===== src/rtl/keyscan_ctrl_if.sv =====
// Keypad-side bundle: raw rows in, column strobes, debounced code and strobes out.
interface keyscan_ctrl_if;
    logic [3:0] rows;
    logic [3:0] cols;
    logic [7:0] rcBits;
    logic       key_press;
    logic       key_held;

    modport slave (
        input  rows,
        output cols,
        output rcBits,
        output key_press,
        output key_held
    );

    modport master (
        output rows,
        input  cols,
        input  rcBits,
        input  key_press,
        input  key_held
    );
endinterface


===== src/rtl/keyscan_ctrl.sv =====
// 4x4 keypad scanner: rotating column strobe, 2-flop row sync, press/release debounce.
module keyscan_ctrl #(
    parameter int unsigned SCAN_DIV     = 1000,
    parameter int unsigned DEBOUNCE_CNT = 8
) (
    input  logic          clk,
    input  logic          reset,
    keyscan_ctrl_if.slave bus
);

    localparam int unsigned DW = $clog2(SCAN_DIV);
    localparam int unsigned CW = $clog2(DEBOUNCE_CNT + 1);

    typedef enum logic [1:0] {
        SCAN     = 2'd0,
        DEBOUNCE = 2'd1,
        HELD     = 2'd2,
        RELEASE  = 2'd3
    } state_t;

    logic [3:0]    r_rows_m;
    logic [3:0]    r_rows_s;
    logic [DW-1:0] r_dwell;
    state_t        r_state;
    logic [3:0]    r_pat;
    logic [CW-1:0] r_deb_cnt;
    logic [3:0]    r_cols;
    logic [7:0]    r_rcbits;
    logic          r_key_press;
    logic          r_key_held;

    logic          w_sample;
    logic          w_onehot;
    logic [CW-1:0] w_deb_inc;
    logic          w_deb_done;
    logic          w_advance;
    state_t        w_state_nxt;
    logic [3:0]    w_pat_nxt;
    logic [CW-1:0] w_deb_nxt;
    logic [3:0]    w_cols_nxt;
    logic [7:0]    w_rcbits_nxt;
    logic          w_key_press_nxt;
    logic          w_key_held_nxt;

    // Two-flop synchronizer for the asynchronous row lines.
    always_ff @(posedge clk or negedge reset) begin
        if (!reset) begin
            r_rows_m <= 4'd0;
            r_rows_s <= 4'd0;
        end else begin
            r_rows_m <= bus.rows;
            r_rows_s <= r_rows_m;
        end
    end

    // Free-running dwell counter; its terminal count is the sample point.
    always_ff @(posedge clk or negedge reset) begin
        if (!reset) begin
            r_dwell <= '0;
        end else if (r_dwell == DW'(SCAN_DIV - 1)) begin
            r_dwell <= '0;
        end else begin
            r_dwell <= r_dwell + DW'(1);
        end
    end

    assign w_sample   = (r_dwell == DW'(SCAN_DIV - 1));
    assign w_onehot   = (r_rows_s != 4'd0) && ((r_rows_s & (r_rows_s - 4'd1)) == 4'd0);
    assign w_deb_inc  = r_deb_cnt + CW'(1);
    assign w_deb_done = (w_deb_inc == CW'(DEBOUNCE_CNT));

    // State and registered output update.
    always_ff @(posedge clk or negedge reset) begin
        if (!reset) begin
            r_state     <= SCAN;
            r_pat       <= 4'd0;
            r_deb_cnt   <= '0;
            r_cols      <= 4'b0001;
            r_rcbits    <= 8'd0;
            r_key_press <= 1'b0;
            r_key_held  <= 1'b0;
        end else begin
            r_state     <= w_state_nxt;
            r_pat       <= w_pat_nxt;
            r_deb_cnt   <= w_deb_nxt;
            r_cols      <= w_cols_nxt;
            r_rcbits    <= w_rcbits_nxt;
            r_key_press <= w_key_press_nxt;
            r_key_held  <= w_key_held_nxt;
        end
    end

    // Next-state and output decisions, taken only at sample points.
    always_comb begin
        w_state_nxt     = r_state;
        w_pat_nxt       = r_pat;
        w_deb_nxt       = r_deb_cnt;
        w_cols_nxt      = r_cols;
        w_rcbits_nxt    = r_rcbits;
        w_key_press_nxt = 1'b0;
        w_key_held_nxt  = r_key_held;
        w_advance       = 1'b0;

        if (w_sample) begin
            case (r_state)
                SCAN: begin
                    if (w_onehot) begin
                        w_pat_nxt = r_rows_s;
                        w_deb_nxt = CW'(1);
                        if (DEBOUNCE_CNT == 1) begin
                            w_state_nxt     = HELD;
                            w_rcbits_nxt    = {r_rows_s, r_cols};
                            w_key_held_nxt  = 1'b1;
                            w_key_press_nxt = 1'b1;
                        end else begin
                            w_state_nxt = DEBOUNCE;
                        end
                    end else begin
                        // Idle or ghosted multi-row reading: keep scanning.
                        w_advance = 1'b1;
                    end
                end
                DEBOUNCE: begin
                    if (r_rows_s == r_pat) begin
                        w_deb_nxt = w_deb_inc;
                        if (w_deb_done) begin
                            w_state_nxt     = HELD;
                            w_deb_nxt       = '0;
                            w_rcbits_nxt    = {r_pat, r_cols};
                            w_key_held_nxt  = 1'b1;
                            w_key_press_nxt = 1'b1;
                        end
                    end else begin
                        w_state_nxt = SCAN;
                        w_deb_nxt   = '0;
                        w_advance   = 1'b1;
                    end
                end
                HELD: begin
                    if (r_rows_s == 4'd0) begin
                        if (DEBOUNCE_CNT == 1) begin
                            w_state_nxt    = SCAN;
                            w_deb_nxt      = '0;
                            w_rcbits_nxt   = 8'd0;
                            w_key_held_nxt = 1'b0;
                            w_advance      = 1'b1;
                        end else begin
                            w_state_nxt = RELEASE;
                            w_deb_nxt   = CW'(1);
                        end
                    end
                end
                RELEASE: begin
                    if (r_rows_s == 4'd0) begin
                        w_deb_nxt = w_deb_inc;
                        if (w_deb_done) begin
                            w_state_nxt    = SCAN;
                            w_deb_nxt      = '0;
                            w_rcbits_nxt   = 8'd0;
                            w_key_held_nxt = 1'b0;
                            w_advance      = 1'b1;
                        end
                    end else begin
                        // Release bounce: same key still down, no new press.
                        w_state_nxt = HELD;
                        w_deb_nxt   = '0;
                    end
                end
                default: begin
                    w_state_nxt = SCAN;
                end
            endcase
        end

        if (w_advance) begin
            w_cols_nxt = {r_cols[2:0], r_cols[3]};
        end
    end

    assign bus.cols      = r_cols;
    assign bus.rcBits    = r_rcbits;
    assign bus.key_press = r_key_press;
    assign bus.key_held  = r_key_held;

endmodule


===== src/flat_wrapper.sv =====
// flat-port wrapper written by rule: the top's interface ports become plain ports
module keyscan_ctrl_flat 
#(
    parameter int unsigned SCAN_DIV     = 1000,
    parameter int unsigned DEBOUNCE_CNT = 8
)
  (clk, reset, bus_rows, bus_cols, bus_rcBits, bus_key_press, bus_key_held);
  keyscan_ctrl_if bus_i ();
  input  logic clk;
  input  logic reset;
  input wire logic [$bits(bus_i.rows)-1:0] bus_rows;
  output wire logic [$bits(bus_i.cols)-1:0] bus_cols;
  output wire logic [$bits(bus_i.rcBits)-1:0] bus_rcBits;
  output wire logic [$bits(bus_i.key_press)-1:0] bus_key_press;
  output wire logic [$bits(bus_i.key_held)-1:0] bus_key_held;
  assign bus_i.rows = bus_rows;
  assign bus_cols = bus_i.cols;
  assign bus_rcBits = bus_i.rcBits;
  assign bus_key_press = bus_i.key_press;
  assign bus_key_held = bus_i.key_held;
  keyscan_ctrl #(.SCAN_DIV(SCAN_DIV), .DEBOUNCE_CNT(DEBOUNCE_CNT)) u_core (.clk(clk), .reset(reset), .bus(bus_i));
endmodule

===== config.mk =====
export PLATFORM = asap7
export DESIGN_NAME = keyscan_ctrl_flat
export DESIGN_NICKNAME = d
export VERILOG_FILES = /design/src/rtl/keyscan_ctrl_if.sv /design/src/rtl/keyscan_ctrl.sv /design/src/flat_wrapper.sv
export SDC_FILE = /design/constraint.sdc
export NUM_CORES = 1
export LEC_CHECK = 0
export BUFFER_PORTS_ARGS = -buffer_cell BUFx2_ASAP7_75t_R
export CORE_MARGIN = 1
export CORE_UTILIZATION = 47
export CORNER = TC
export CTS_BUF_LIST = BUFx16f_ASAP7_75t_R
export CTS_CLUSTER_DIAMETER = 30
export DETAILED_ROUTE_END_ITERATION = 12
export HOLD_SLACK_MARGIN = 3.0
export PLACE_DENSITY = 0.67
export SYNTH_ARGS = -nofsm -noshare
export SYNTH_HDL_FRONTEND = slang
export SYNTH_SLANG_ARGS = --single-unit

===== constraint.sdc =====
# times in ps, capacitances in fF
create_clock -name clk -period 380 [get_ports clk]
set_input_delay 19 -clock clk [delete_from_list [all_inputs] [get_ports clk]]
set_output_delay 19 -clock clk [all_outputs]
set_load 2 [all_outputs]

* After elaboration in Yosys (flattened, before gate mapping)
Index checks and enable logic that the tools add are counted.
** Word-level totals
- Register bits after elaboration :: 42
- Input bits :: 6
- Word-level logic and storage cells :: 71
** Operators by class
- $add $sub $neg :: 3
- Eq/ne operators :: 14
- Muxes and demuxes :: 33
- Bitwise gates (word level) :: 1
- Reductions and logical operators :: 10
** Operators by type and width (number)
- two-way mux 8 bit :: 4
- two-way mux 4 bit :: 5
- one-hot mux 4 bit (4 select lines) :: 1
- one-hot mux 8 bit (2 select lines) :: 1
- two-way mux 1 bit :: 12
- two-way mux 2 bit :: 6
- inequality test 2 x 1 -> 1 bit (second input constant) :: 6
- adder 10 x 1 -> 10 bit (second input constant) :: 1
- == test 10 bit (second input constant) :: 1
- two-way mux 10 bit :: 1
- logical NOT 4 bit :: 2
- one-hot mux 2 bit (4 select lines) :: 1
- inequality test 3 x 2 -> 1 bit (second input constant) :: 2
- AND reduction 3 bit :: 2
- AND reduction 6 bit :: 1
- AND reduction 5 bit :: 1
- adder 4 x 1 -> 4 bit (second input constant) :: 1
- bitwise AND 4 bit :: 1
- == test 2 bit (second input constant) :: 2
- == test 4 bit :: 1
- == test 4 bit (second input constant) :: 1
- nonzero test 4 bit :: 1
- subtractor 4 x 1 -> 4 bit (second input constant) :: 1
- one-hot mux 1 bit (3 select lines) :: 1
- other kinds (5) :: 5

* Depth between registers and ports, before layout
Gate-level depths: netlist of the first run.
- Word-level depth :: 7
- Gate-level depth with buffers :: 7
- Gate-level depth less buffers :: 5

* Least setup slack after synthesis of the first run
No wires, ideal clock.
- Path type :: register to register
- Start point :: register u_core.r_dwell[0]
- End point :: register u_core.r_dwell[9]
- Setup time :: 28.0 ps
- Arrival time :: 261.0 ps
- Path slack :: 91.0 ps
- Stages on the path, launching flop included :: 6
- Clock period less this slack :: 289.0 ps
- Cells stage by stage :: DFFASRHQNx1 OR3x1 OR3x1 OR3x1 OR4x1 OAI21x1
** Between the ends
- Longest elaborated chain between the ends :: 2
- Elaborated cells on any way between the ends :: 3
** RTL lines
- start, declared :: RTL line keyscan_ctrl.sv:23 : logic [DW-1:0] r_dwell;
- start signal, assigned :: RTL line keyscan_ctrl.sv:63 : r_dwell <= r_dwell + DW'(1);
- adder 10 x 1 -> 10 bit / == test 10 bit (equally long branches) :: RTL line keyscan_ctrl.sv:63, keyscan_ctrl.sv:60
- two-way mux 10 bit (*) :: RTL line keyscan_ctrl.sv:60 : end else if (r_dwell == DW'(SCAN_DIV - 1)) begin
Mark *: on every way between the ends. The rest lies on a longest branch, timed or not.
A chain may end at the register's enable or synchronous reset.

* Worst setup path after layout of the first run
- Start point :: register u_core.r_dwell[0]
- End point :: register u_core.r_dwell[7]
Same word-level chain as after synthesis.

==> key figures, run 1 <==
Floorplanning
  – Number of rows in the core area: 30
  – Total I/O pin count: 20
  – Area of the die: 107 sq um
  – Area of the placeable core: 67.4 sq um
  – Die H: 10.4 um
  – Initial cell density of the core: 48.7%
  – Chip Width: 10.4 um

Hold path
  – Class of the tightest hold or removal check: in2async

Logic synthesis
  – Number of warnings issued by yosys: 1
  – Complex-gate fraction of the synthesized area: 18.7%
  – Top cells by count, synth: 42 x DFFASRHQNx1_ASAP7_75t_R, 30 x INVx1_ASAP7_75t_R, 17 x AOI21x1_ASAP7_75t_R, 12 x NOR2x1_ASAP7_75t_R, 12 x OR3x1_ASAP7_75t_R
  – Post-synth top area share: 48.5%
  – Leading register cell type out of synthesis: DFFASRHQNx1_ASAP7_75t_R
  – Gate count of the mapped netlist: 214
  – Most common cell in the synthesized netlist: DFFASRHQNx1_ASAP7_75t_R
  – Cell Area, Synth: 32.8 sq um
  – Async set-reset flop share out of synthesis: 100%
  – Number of unique standard cell types used by synthesis: 35
  – Total of flip-flops plus latches after synthesis: 42
  – Largest family of logic cells by synthesized area: simple AND/OR/NAND/NOR gates
  – Largest area contributor in the netlist: DFFASRHQNx1_ASAP7_75t_R
  – Synth area leaders: DFFASRHQNx1_ASAP7_75t_R 49%, AOI21x1_ASAP7_75t_R 6.0%, INVx1_ASAP7_75t_R 4.0%, NOR2x1_ASAP7_75t_R 3.2%, OR3x1_ASAP7_75t_R 3.2%
  – Sequential element share of the synthesized area: 48.5%
  – Adder-cell area share of the yosys netlist: 0%
  – Synthesized-area fraction occupied by and/or/nand/nor cells: 21.1%
  – Syn avg cell area: 0.153 sq um
  – Synthesized-area fraction occupied by xor and xnor cells: 5.11%

Worst setup path
  – Arr. time, crit path: 322 ps
  – Sort of element at the start of the critical path: flop
  – Number of buffer and inverter stages on the critical path: 0
  – Cell mode on critical path: OR3x1_ASAP7_75t_R
  – Max Fanout on Critical Path: 6
  – Slowest library cell on the worst path: DFFASRHQNx1_ASAP7_75t_R
  – Worst setup EP type: flop
  – Series of cell instances along the critical path: OR3x1 -> OR3x1 -> OR3x1 -> XOR2x2 -> AND2x2
  – Setup CP Type: reg2reg
  – Data required time at the worst endpoint: 402 ps
  – Top Family by Delay on Critical Path: simple AND/OR/NAND/NOR gates
  – Largest stage delay on the critical path: 76 ps

Drt
  – Number of DRC violations after detailed-routing iteration 0: 45
  – Post-route DRC violation count: 0
  – Pre-Repair DR Iteration Count: 4
  – Per-cell routed wire length: 1.50 um
  – M4 wirelength from detailed routing: 37 um
  – Antenna viol nets, final: 0
  – Via count of the routed design: 2053
  – Routed via count divided by cell count: 6.00
  – Wire length on M2: 206 um
  – M3 WL post-DR: 259 um
  – Highest metal layer with signal wires: M5
  – Routed WL: 513 um

Clock tree
  – Root Buffer Master: BUFx16f_ASAP7_75t_R
  – Number of CTS-inserted buffers: 5
  – Source-to-sink clock delay at the later pin of the worst-skew pair: 41 ps
  – Clock-pin slew reported for the worst setup and hold paths after clock tree synthesis: 11 ps
  – # H-tree levels: 2
  – Number of cells upsized or downsized after cts: 0
  – CTS tree: built
  – Post-CTS setup buffer count: 0
  – Clock sinks: 42
  – Longest Clk Path Bufs: 2

Final layout
  – FF/Latch Area: 15.9 sq um
  – Fraction of layout instances using a drive strength above 1: 25.9%
  – Antenna diode count: 0
  – Number of fillers in the final layout: 387
  – Synth-to-Final Area Change: 19.9%
  – Final net count: 289
  – Footprint of the multi-input gates: 14.7 sq um
  – Non-Filler Cell Area, Final: 39.3 sq um

Global route
  – Congestion Overflow GR: 0
  – First-pass GRT wire length: 877 um
  – Pin count of the biggest net entering global routing: 43
  – Global routing usage summed across all routing layers: 6.25%
  – Via count of the first global-routing pass: 1934

STA
  – Final-layout setup total negative slack: 0 ps
  – RSZ-0062 raised after global routing: false
  – Worst Clk Skew: 2.97 ps
  – Highest attainable clock frequency: 3340 MHz
  – Final critical delay including setup and external delays: 299 ps
  – Transition time at the pin with the least slew margin: 186 ps
  – Worst slew margin: 41.9%
  – Final period util: 78.8%
  – Fin. Hold Viols: 0
  – Worst hold margin: 10.5 ps
  – Slew Viols, Final: 0
  – Setup Viol. Count Final: 0

Power and ir drop
  – Total power density per cell area: 5980 nW/um^2
  – Static power due to leakage: 29.0 nW
  – Maximum ir drop on the vdd rail: 0.00331 V

Place
  – Routability congestion estimate: 0.515
  – Placed wire-length estimate after detailed placement: 384 um
  – Total of buffers placed on input and output ports: 19
  – Instance area after placement: 37.1 sq um

Outcome
  – Run status: complete, no violations

Flow run
  – Max-cap viol count: 0
worst reg2reg max path: stages (launching register included):
cell                     delay [ps]
DFFASRHQNx1_ASAP7_75t_R          76
OR3x1_ASAP7_75t_R                51
OR3x1_ASAP7_75t_R                44
OR3x1_ASAP7_75t_R                49
XOR2x2_ASAP7_75t_R               42
AND2x2_ASAP7_75t_R               19
final cells by class:
cell class / count / area share, %
repair buffers: 28 / 5.23
clock inverters: 1 / 0.148
clock buffers: 5 / 4.08
tie cells: 42 / 4.67
well taps: 60 / 4.45
multi-input cells: 133 / 37.5
inverters: 31 / 3.48
flip-flops and latches: 42 / 40.5
kinds of logic (layout without fill, tap and decap cells):
logic type,after synthesis,after routing
simple gates,70,70
compound gates,53,53
flops,42,42
buf+inv,38,65
xor+xnor,10,10
other cells,1,42
what timing repair did:
| action | 4_1_cts | 5_1_grt |
|---|---|---|
| endpoints found under the hold margin | 4 | 0 |
| setup endpoints to repair | 0 | 0 |
| hold buffers | 8 | 0 |
registers in the layout, indices dropped and copies added (netlist names):
signal,count
u_core.r_pat,4
u_core.r_rows_s,4
u_core.bus.cols,4
u_core.r_rows_m,4
u_core.r_state,2
u_core.bus.rcBits,8
u_core.bus.key_held,1
u_core.bus.key_press,1
u_core.r_deb_cnt,4
u_core.r_dwell,10
placed cells by master, fill, tap and decap left out, types with 6 or more instances in the layout:
| cell | instances |
|---|---|
| AO21x2_ASAP7_75t_R | 8 |
| AND3x1_ASAP7_75t_R | 9 |
| TIEHIx1_ASAP7_75t_R | 42 |
| AOI21x1_ASAP7_75t_R | 17 |
| INVx1_ASAP7_75t_R | 30 |
| OR4x1_ASAP7_75t_R | 6 |
| OR3x1_ASAP7_75t_R | 12 |
| BUFx2_ASAP7_75t_R | 27 |
| NAND2x1_ASAP7_75t_R | 10 |
| AND2x2_ASAP7_75t_R | 7 |
| NOR2x1_ASAP7_75t_R | 12 |
| OA21x2_ASAP7_75t_R | 8 |
| DFFASRHQNx1_ASAP7_75t_R | 42 |
through the flow:
stage / instances / util [%] / power [W] / worst slack, ps
5_1_grt: 342 / 58.4 / 0.000242 / 72.0
4_1_cts: 342 / 58.4 / 0.000237 / 81.4
2_1_floorplan: 255 / - / 0.0000916 / 91.0
6_report: 342 / 58.4 / 0.000235 / 80.5
3_5_place_dp: 328 / 55.1 / 0.0000954 / 79.0
3_3_place_gp: 328 / 55.1 / 0.0000953 / 82.0
final timing paths:
| check | slack, ps | start | to | cells past startpoint |
|---|---|---|---|---|
| max reg2reg | 81 | u_core.r_dwell[0] | u_core.r_dwell[7] | 5 |
| min in group clk | 14 | bus_rows[2] | u_core.r_rows_m[2] | 3 |
| max in group asynchronous | 284 | reset | u_core.bus.cols[0] | 1 |
| max | 81 | u_core.r_dwell[0] | u_core.r_dwell[7] | 5 |
| min | 11 | reset | u_core.r_rows_m[2] | 1 |
| min reg2reg | 46 | u_core.r_rows_m[3] | u_core.r_rows_s[3] | 1 |
routing by layer:
metal | global-route usage, % | up-vias
M5 | 1.86 | 0
M2 | 14.0 | 1150
M4 | 2.31 | 9
M7 | 0 | -
M3 | 12.4 | 77
M6 | 0 | 0
M1 | - | 817
where the power goes:
part	internal, W	switching [W]
registers	0.0000816	0.00000153
logic	0.00000376	0.00000851
clock network	0.0000914	0.0000483
total	0.000177	0.0000583
(Power assumes the default switching activity.)
==> inputs of run 2 (changes only) <==
--- a/config.mk
+++ b/config.mk
@@ -13,7 +13,7 @@
 export CTS_CLUSTER_DIAMETER = 30
 export DETAILED_ROUTE_END_ITERATION = 12
 export HOLD_SLACK_MARGIN = 3.0
-export PLACE_DENSITY = 0.67
+export PLACE_DENSITY = 0.69
 export SYNTH_ARGS = -nofsm -noshare
 export SYNTH_HDL_FRONTEND = slang
 export SYNTH_SLANG_ARGS = --single-unit
==> constraint.sdc (replaced) <==
# times in ps, capacitances in fF
create_clock -name clk -period 270 [get_ports clk]
set_input_delay 13.5 -clock clk [delete_from_list [all_inputs] [get_ports clk]]
set_output_delay 13.5 -clock clk [all_outputs]
set_load 2 [all_outputs]
==> run 2 against run 1 <==
  * Cell area up 7.8%
  * Worst hold slack worse by 6.9 ps
  * Clock power is 44% higher
  * Critical endpoint is now u_core.r_deb_cnt[2]
  * Worst setup slack got worse by 78 ps
  * Clock skew is 0.32 ps lower
  * Largest cell class unchanged
  * Power is 44% higher
  * Sequential share of layout area is 2.9 points lower
==> key figures, run 2 (synthesized netlist as in run 1, its figures left out) <==
Outcome
  – Run status: complete, no violations

Drt
  – Via count of the routed design: 2243
  – Number of DRC violations after detailed-routing iteration 0: 65
  – Routed WL: 567 um
  – Routed via count divided by cell count: 5.95
  – Per-cell routed wire length: 1.50 um
  – Post-route DRC violation count: 0
  – Antenna viol nets, final: 0
  – Pre-Repair DR Iteration Count: 4

STA
  – Worst Clk Skew: 2.65 ps
  – Worst slew margin: 41.2%
  – Slew Viols, Final: 0
  – Fin. Hold Viols: 0
  – Highest attainable clock frequency: 3740 MHz
  – Transition time at the pin with the least slew margin: 188 ps
  – Final critical delay including setup and external delays: 268 ps
  – Setup Viol. Count Final: 0
  – RSZ-0062 raised after global routing: true
  – Final-layout setup total negative slack: 0 ps
  – Minimum setup slack in the final design: 2.32 ps
  – Final period util: 99.1%

Final layout
  – Final net count: 322
  – Commonest non-fill, non-tap cells in the layout: 42 x DFFASRHQNx1_ASAP7_75t_R, 42 x TIEHIx1_ASAP7_75t_R, 33 x BUFx3_ASAP7_75t_R
  – Top register by number of flip-flops: u_core.r_dwell
  – Flip-flop count of the largest register, all copies and words added: 10
  – Synth-to-Final Area Change: 29.2%
  – Antenna diode count: 0
  – Fraction of layout instances using a drive strength above 1: 35.0%

Flow run
  – Max-cap viol count: 0

Power and ir drop
  – Switching power: 0.0000866 W
  – Total power density per cell area: 8000 nW/um^2
  – Maximum ir drop on the vdd rail: 0.00431 V
  – Clock network fraction of total power: 59.6%
  – Fraction of power spent switching nets: 25.5%
  – Combinational power share: 6.1%
  – Flop pwr share: 34.3%
  – Cell Int Power: 0.000253 W
  – Static power due to leakage: 35.4 nW
  – Post-layout power: 0.000339 W

Global route
  – Congestion Overflow GR: 0
  – Global routing usage summed across all routing layers: 6.81%
  – Pin count of the biggest net entering global routing: 43
  – First-pass GRT wire length: 970 um
  – Via count of the first global-routing pass: 2084

Clock tree
  – Root Buffer Master: BUFx16f_ASAP7_75t_R
  – Longest Clk Path Bufs: 2
  – Clock-pin slew reported for the worst setup and hold paths after clock tree synthesis: 11 ps
  – Source-to-sink clock delay at the later pin of the worst-skew pair: 40 ps
  – # H-tree levels: 2
  – CTS tree: built
  – Clock sinks: 42
  – Number of CTS-inserted buffers: 5

Floorplanning
  – Total I/O pin count: 20
  – Chip Width: 10.4 um
  – Die H: 10.4 um
  – Number of rows in the core area: 30
  – Initial cell density of the core: 48.7%
  – Area of the placeable core: 67.4 sq um
  – Area of the die: 107 sq um

Worst setup path
  – Arr. time, crit path: 290 ps
  – Data required time at the worst endpoint: 292 ps
  – Setup CP Type: reg2reg
  – Max Fanout on Critical Path: 5
  – Sort of element at the start of the critical path: flop
  – Worst setup EP type: flop

Place
  – Total of buffers placed on input and output ports: 19
  – Worst slack at placement: -8.89 ps
  – Placed wire-length estimate after detailed placement: 414 um
  – Routability congestion estimate: 0.520

Hold path
  – Class of the tightest hold or removal check: in2async
[run 2: through the flow]
step	utilization [%]	instances	instance area, sq um	hold WS (ps)
global route	63.0	377	42.4	7.86
global placement	59.0	358	39.7	18.9
floorplan	-	255	34.6	-13.2
finish	63.0	377	42.4	3.66
CTS	62.9	377	42.4	8.47
detailed placement	59.0	358	39.7	19.0
[run 2: final timing paths]
kind / start / to / slack (ps) / cells after the start
worst max-delay path: u_core.r_rows_s[3] / u_core.r_deb_cnt[2] / 2 / 6
worst min-delay path: reset / u_core.r_dwell[8] / 4 / 1
worst max register to register: u_core.r_rows_s[3] / u_core.r_deb_cnt[2] / 2 / 6
worst min register to register: u_core.r_rows_m[2] / u_core.r_rows_s[2] / 48 / 1
max in group asynchronous: reset / u_core.bus.cols[0] / 185 / 1
min in group clk: bus_rows[1] / u_core.r_rows_m[1] / 9 / 3
[run 2: worst max-delay path, stage by stage (launching register included)]
cell and delay [ps]:
DFFASRHQNx1_ASAP7_75t_R 78, AND4x2_ASAP7_75t_R 49, BUFx3_ASAP7_75t_R 25, AND2x2_ASAP7_75t_R 21, AO21x1_ASAP7_75t_R 15, AND5x1_ASAP7_75t_R 41, OR3x1_ASAP7_75t_R 19
[run 2: final cells by class]
cell class	count	area, sq um
clock buffers	5	1.60
clock inverters	3	0.160
fillers	377	24.9
inverters	31	1.37
multi-input cells	134	14.9
flip-flops and latches	42	15.9
well taps	60	1.75
tie cells	42	1.84
repair buffers	60	4.86
[run 2: timing repair]
action	4_1_cts	5_1_grt
setup buffers	2	0
gates cloned	1	0
setup endpoints to repair	14	14
hold buffers	8	0
pin swaps	1	6
gates resized for setup	2	2
endpoints found under the hold margin	4	0
[run 2: per-layer routing]
metal / track usage [%] / vias to the layer above / wire length [um]
M7: 0 / - / 0
M1: - / 888 / -
M5: 2.05 / 0 / 12
M2: 15.4 / 1261 / 228
M4: 1.90 / 9 / 36
M6: 0 / 0 / 0
M3: 13.8 / 85 / 289
[run 2: power groups by stage]
stage / logic (W) / clock network, W / registers [W]
floorplan: 0.0000102 / 0 / 0.000119
global placement: 0.0000170 / 0 / 0.000119
detailed placement: 0.0000171 / 0 / 0.000119
CTS: 0.0000204 / 0.000204 / 0.000116
global route: 0.0000221 / 0.000210 / 0.000116
finish: 0.0000207 / 0.000202 / 0.000116
==> inputs of run 3 (changes only) <==
--- a/config.mk
+++ b/config.mk
@@ -7,13 +7,13 @@
 export LEC_CHECK = 0
 export BUFFER_PORTS_ARGS = -buffer_cell BUFx2_ASAP7_75t_R
 export CORE_MARGIN = 1
-export CORE_UTILIZATION = 47
+export CORE_UTILIZATION = 54
 export CORNER = TC
 export CTS_BUF_LIST = BUFx16f_ASAP7_75t_R
 export CTS_CLUSTER_DIAMETER = 30
 export DETAILED_ROUTE_END_ITERATION = 12
 export HOLD_SLACK_MARGIN = 3.0
-export PLACE_DENSITY = 0.69
+export PLACE_DENSITY = 0.78
 export SYNTH_ARGS = -nofsm -noshare
 export SYNTH_HDL_FRONTEND = slang
 export SYNTH_SLANG_ARGS = --single-unit
==> run 3 against run 2 <==
  * Register-to-register slack is essentially flat
  * Combinational power grew 7%
  * Sequential power hardly changed
  * Critical endpoint is now u_core.bus.key_held
  * Largest power group unchanged
==> key figures, run 3 (synthesized netlist as in run 1, its figures left out) <==
Outcome
  – Run status: complete, no violations

STA
  – Fin. Hold Viols: 0
  – Final critical delay including setup and external delays: 268 ps
  – Setup Viol. Count Final: 0
  – Worst slew margin: 81.5%
  – Transition time at the pin with the least slew margin: 59.4 ps
  – Slew Viols, Final: 0
  – Worst Clk Skew: 3.19 ps
  – RSZ-0062 raised after global routing: true
  – Highest attainable clock frequency: 3730 MHz
  – Final period util: 99.2%
  – Minimum setup slack in the final design: 2.05 ps

Drt
  – Via count of the routed design: 2303
  – M4 wirelength from detailed routing: 54 um
  – Per-cell routed wire length: 1.53 um
  – Routed WL: 575 um
  – Wire length on M2: 208 um
  – Pre-Repair DR Iteration Count: 3
  – Routed via count divided by cell count: 6.13
  – Post-route DRC violation count: 0
  – Antenna viol nets, final: 0
  – Highest metal layer with signal wires: M5
  – Number of DRC violations after detailed-routing iteration 0: 30
  – M3 WL post-DR: 301 um

Worst setup path
  – Slowest library cell on the worst path: DFFASRHQNx1_ASAP7_75t_R
  – Reg-to-reg critical path endpoint: u_core.bus.key_held
  – R2R Setup Slk: 2 ps
  – R2R depth: 5
  – Max Fanout on Critical Path: 5
  – Setup CP Type: reg2reg
  – Largest stage delay on the critical path: 76 ps
  – Sort of element at the start of the critical path: flop
  – Cell mode on critical path: AND4x2_ASAP7_75t_R
  – Data required time at the worst endpoint: 292 ps
  – Worst setup EP type: flop
  – Arr. time, crit path: 290 ps
  – Crit Reg-Reg Startpoint: u_core.r_rows_s[1]
  – Series of cell instances along the critical path: XNOR2x1 -> AND4x2 -> AO21x1 -> AND4x2 -> OA21x2

Global route
  – Congestion Overflow GR: 0
  – First-pass GRT wire length: 980 um
  – Via count of the first global-routing pass: 2140
  – Global routing usage summed across all routing layers: 7.86%
  – Pin count of the biggest net entering global routing: 16

Clock tree
  – Longest Clk Path Bufs: 2
  – Root Buffer Master: BUFx16f_ASAP7_75t_R
  – Clock sinks: 42
  – Source-to-sink clock delay at the later pin of the worst-skew pair: 41 ps
  – Number of CTS-inserted buffers: 5
  – # H-tree levels: 2
  – Clock-pin slew reported for the worst setup and hold paths after clock tree synthesis: 11 ps
  – CTS tree: built

Hold path
  – Min-Delay Startpoint: bus_rows[2]
  – Class of the tightest hold or removal check: in2reg
  – Hold path endpoint: u_core.r_rows_m[2]
  – Hold-critical path depth: 3

Final layout
  – Fraction of the core area covered by cells at the end of the flow: 72.9%
  – Top register by number of flip-flops: u_core.r_dwell
  – Commonest non-fill, non-tap cells in the layout: 42 x DFFASRHQNx1_ASAP7_75t_R, 42 x TIEHIx1_ASAP7_75t_R, 35 x BUFx3_ASAP7_75t_R
  – Fraction of layout instances using a drive strength above 1: 35.9%
  – Flip-flop count of the largest register, all copies and words added: 10
  – Antenna diode count: 0
  – Synth-to-Final Area Change: 29.7%
  – Final net count: 326

Power and ir drop
  – Total power density per cell area: 7920 nW/um^2
  – Maximum ir drop on the vdd rail: 0.00321 V
  – Static power due to leakage: 35.7 nW
  – Post-layout power: 0.000337 W

Floorplanning
  – Area of the placeable core: 58.4 sq um
  – Number of rows in the core area: 28
  – Die H: 9.80 um
  – Area of the die: 95.9 sq um
  – Total I/O pin count: 20
  – Chip Width: 9.80 um
  – Initial cell density of the core: 56.2%

Place
  – Total of buffers placed on input and output ports: 19
  – Routability congestion estimate: 0.577
  – Placed wire-length estimate after detailed placement: 433 um
  – Worst slack at placement: -7.96 ps

Flow run
  – Max-cap viol count: 0
[run 3: area by class of cell]
cell class	count	area, sq um
clock buffer	5	1.60
inverter	31	1.37
multi-input combinational	134	14.9
timing repair buffer	64	5.18
tap	56	1.63
sequential	42	15.9
fill	309	15.8
clock inverter	2	0.117
tie	42	1.84
[run 3: metrics by stage]
stage	hold slack (ps)	setup TNS, ps	cells	instance area (sq um)
2_1_floorplan	-13.2	-154	255	34.6
6_report	9.22	0	376	42.6
4_1_cts	8.35	0	376	42.5
3_5_place_dp	19.0	-37.1	356	39.8
5_1_grt	9.10	-6.08	376	42.6
3_3_place_gp	18.9	-4.69	356	39.8
[run 3: report_power, final]
group	leakage [nW]	internal (W)	switching, W
Combinational	26.6	0.00000850	0.0000136
Sequential	6.43	0.000115	0.00000160
Clock	2.66	0.000130	0.0000691
Total	35.7	0.000253	0.0000843
[run 3: worst max-delay path by stage]
stage | depth (start not counted) | to | slack [ps] | from
6_report | 5 | u_core.bus.key_held | 2 | u_core.r_rows_s[1]
5_1_grt | 6 | u_core.r_deb_cnt[2] | -2 | u_core.r_rows_s[1]
4_1_cts | 5 | u_core.r_deb_cnt[1] | 2 | u_core.r_rows_s[1]
3_5_place_dp | 5 | u_core.r_state[0] | -8 | u_core.r_rows_s[2]
3_3_place_gp | 5 | u_core.r_state[0] | -4 | u_core.r_rows_s[2]
2_1_floorplan | 6 | u_core.bus.key_held | -17 | u_core.r_rows_s[2]
[run 3: layer usage]
metal  vias to the layer above  track usage, %
M1                         893               -
M2                        1275            17.0
M3                         121            16.9
M4                          14            2.26
M5                           0            2.01
M6                           0               0
M7                           -               0
[run 3: what timing repair did]
action | 4_1_cts | 5_1_grt
pin swaps | 0 | 6
cloned | 1 | 0
endpoints found under the setup margin | 16 | 10
setup buffers | 2 | 0
hold buffers | 10 | 0
resized for setup | 2 | 2
hold endpoints to repair | 16 | 0
[run 3: critical path, delay by kind of cell (launching register included)]
kind | cells | cell delay (ps)
compound gates | 2 | 53
xor+xnor | 1 | 30
flops | 1 | 76
simple gates | 2 | 89
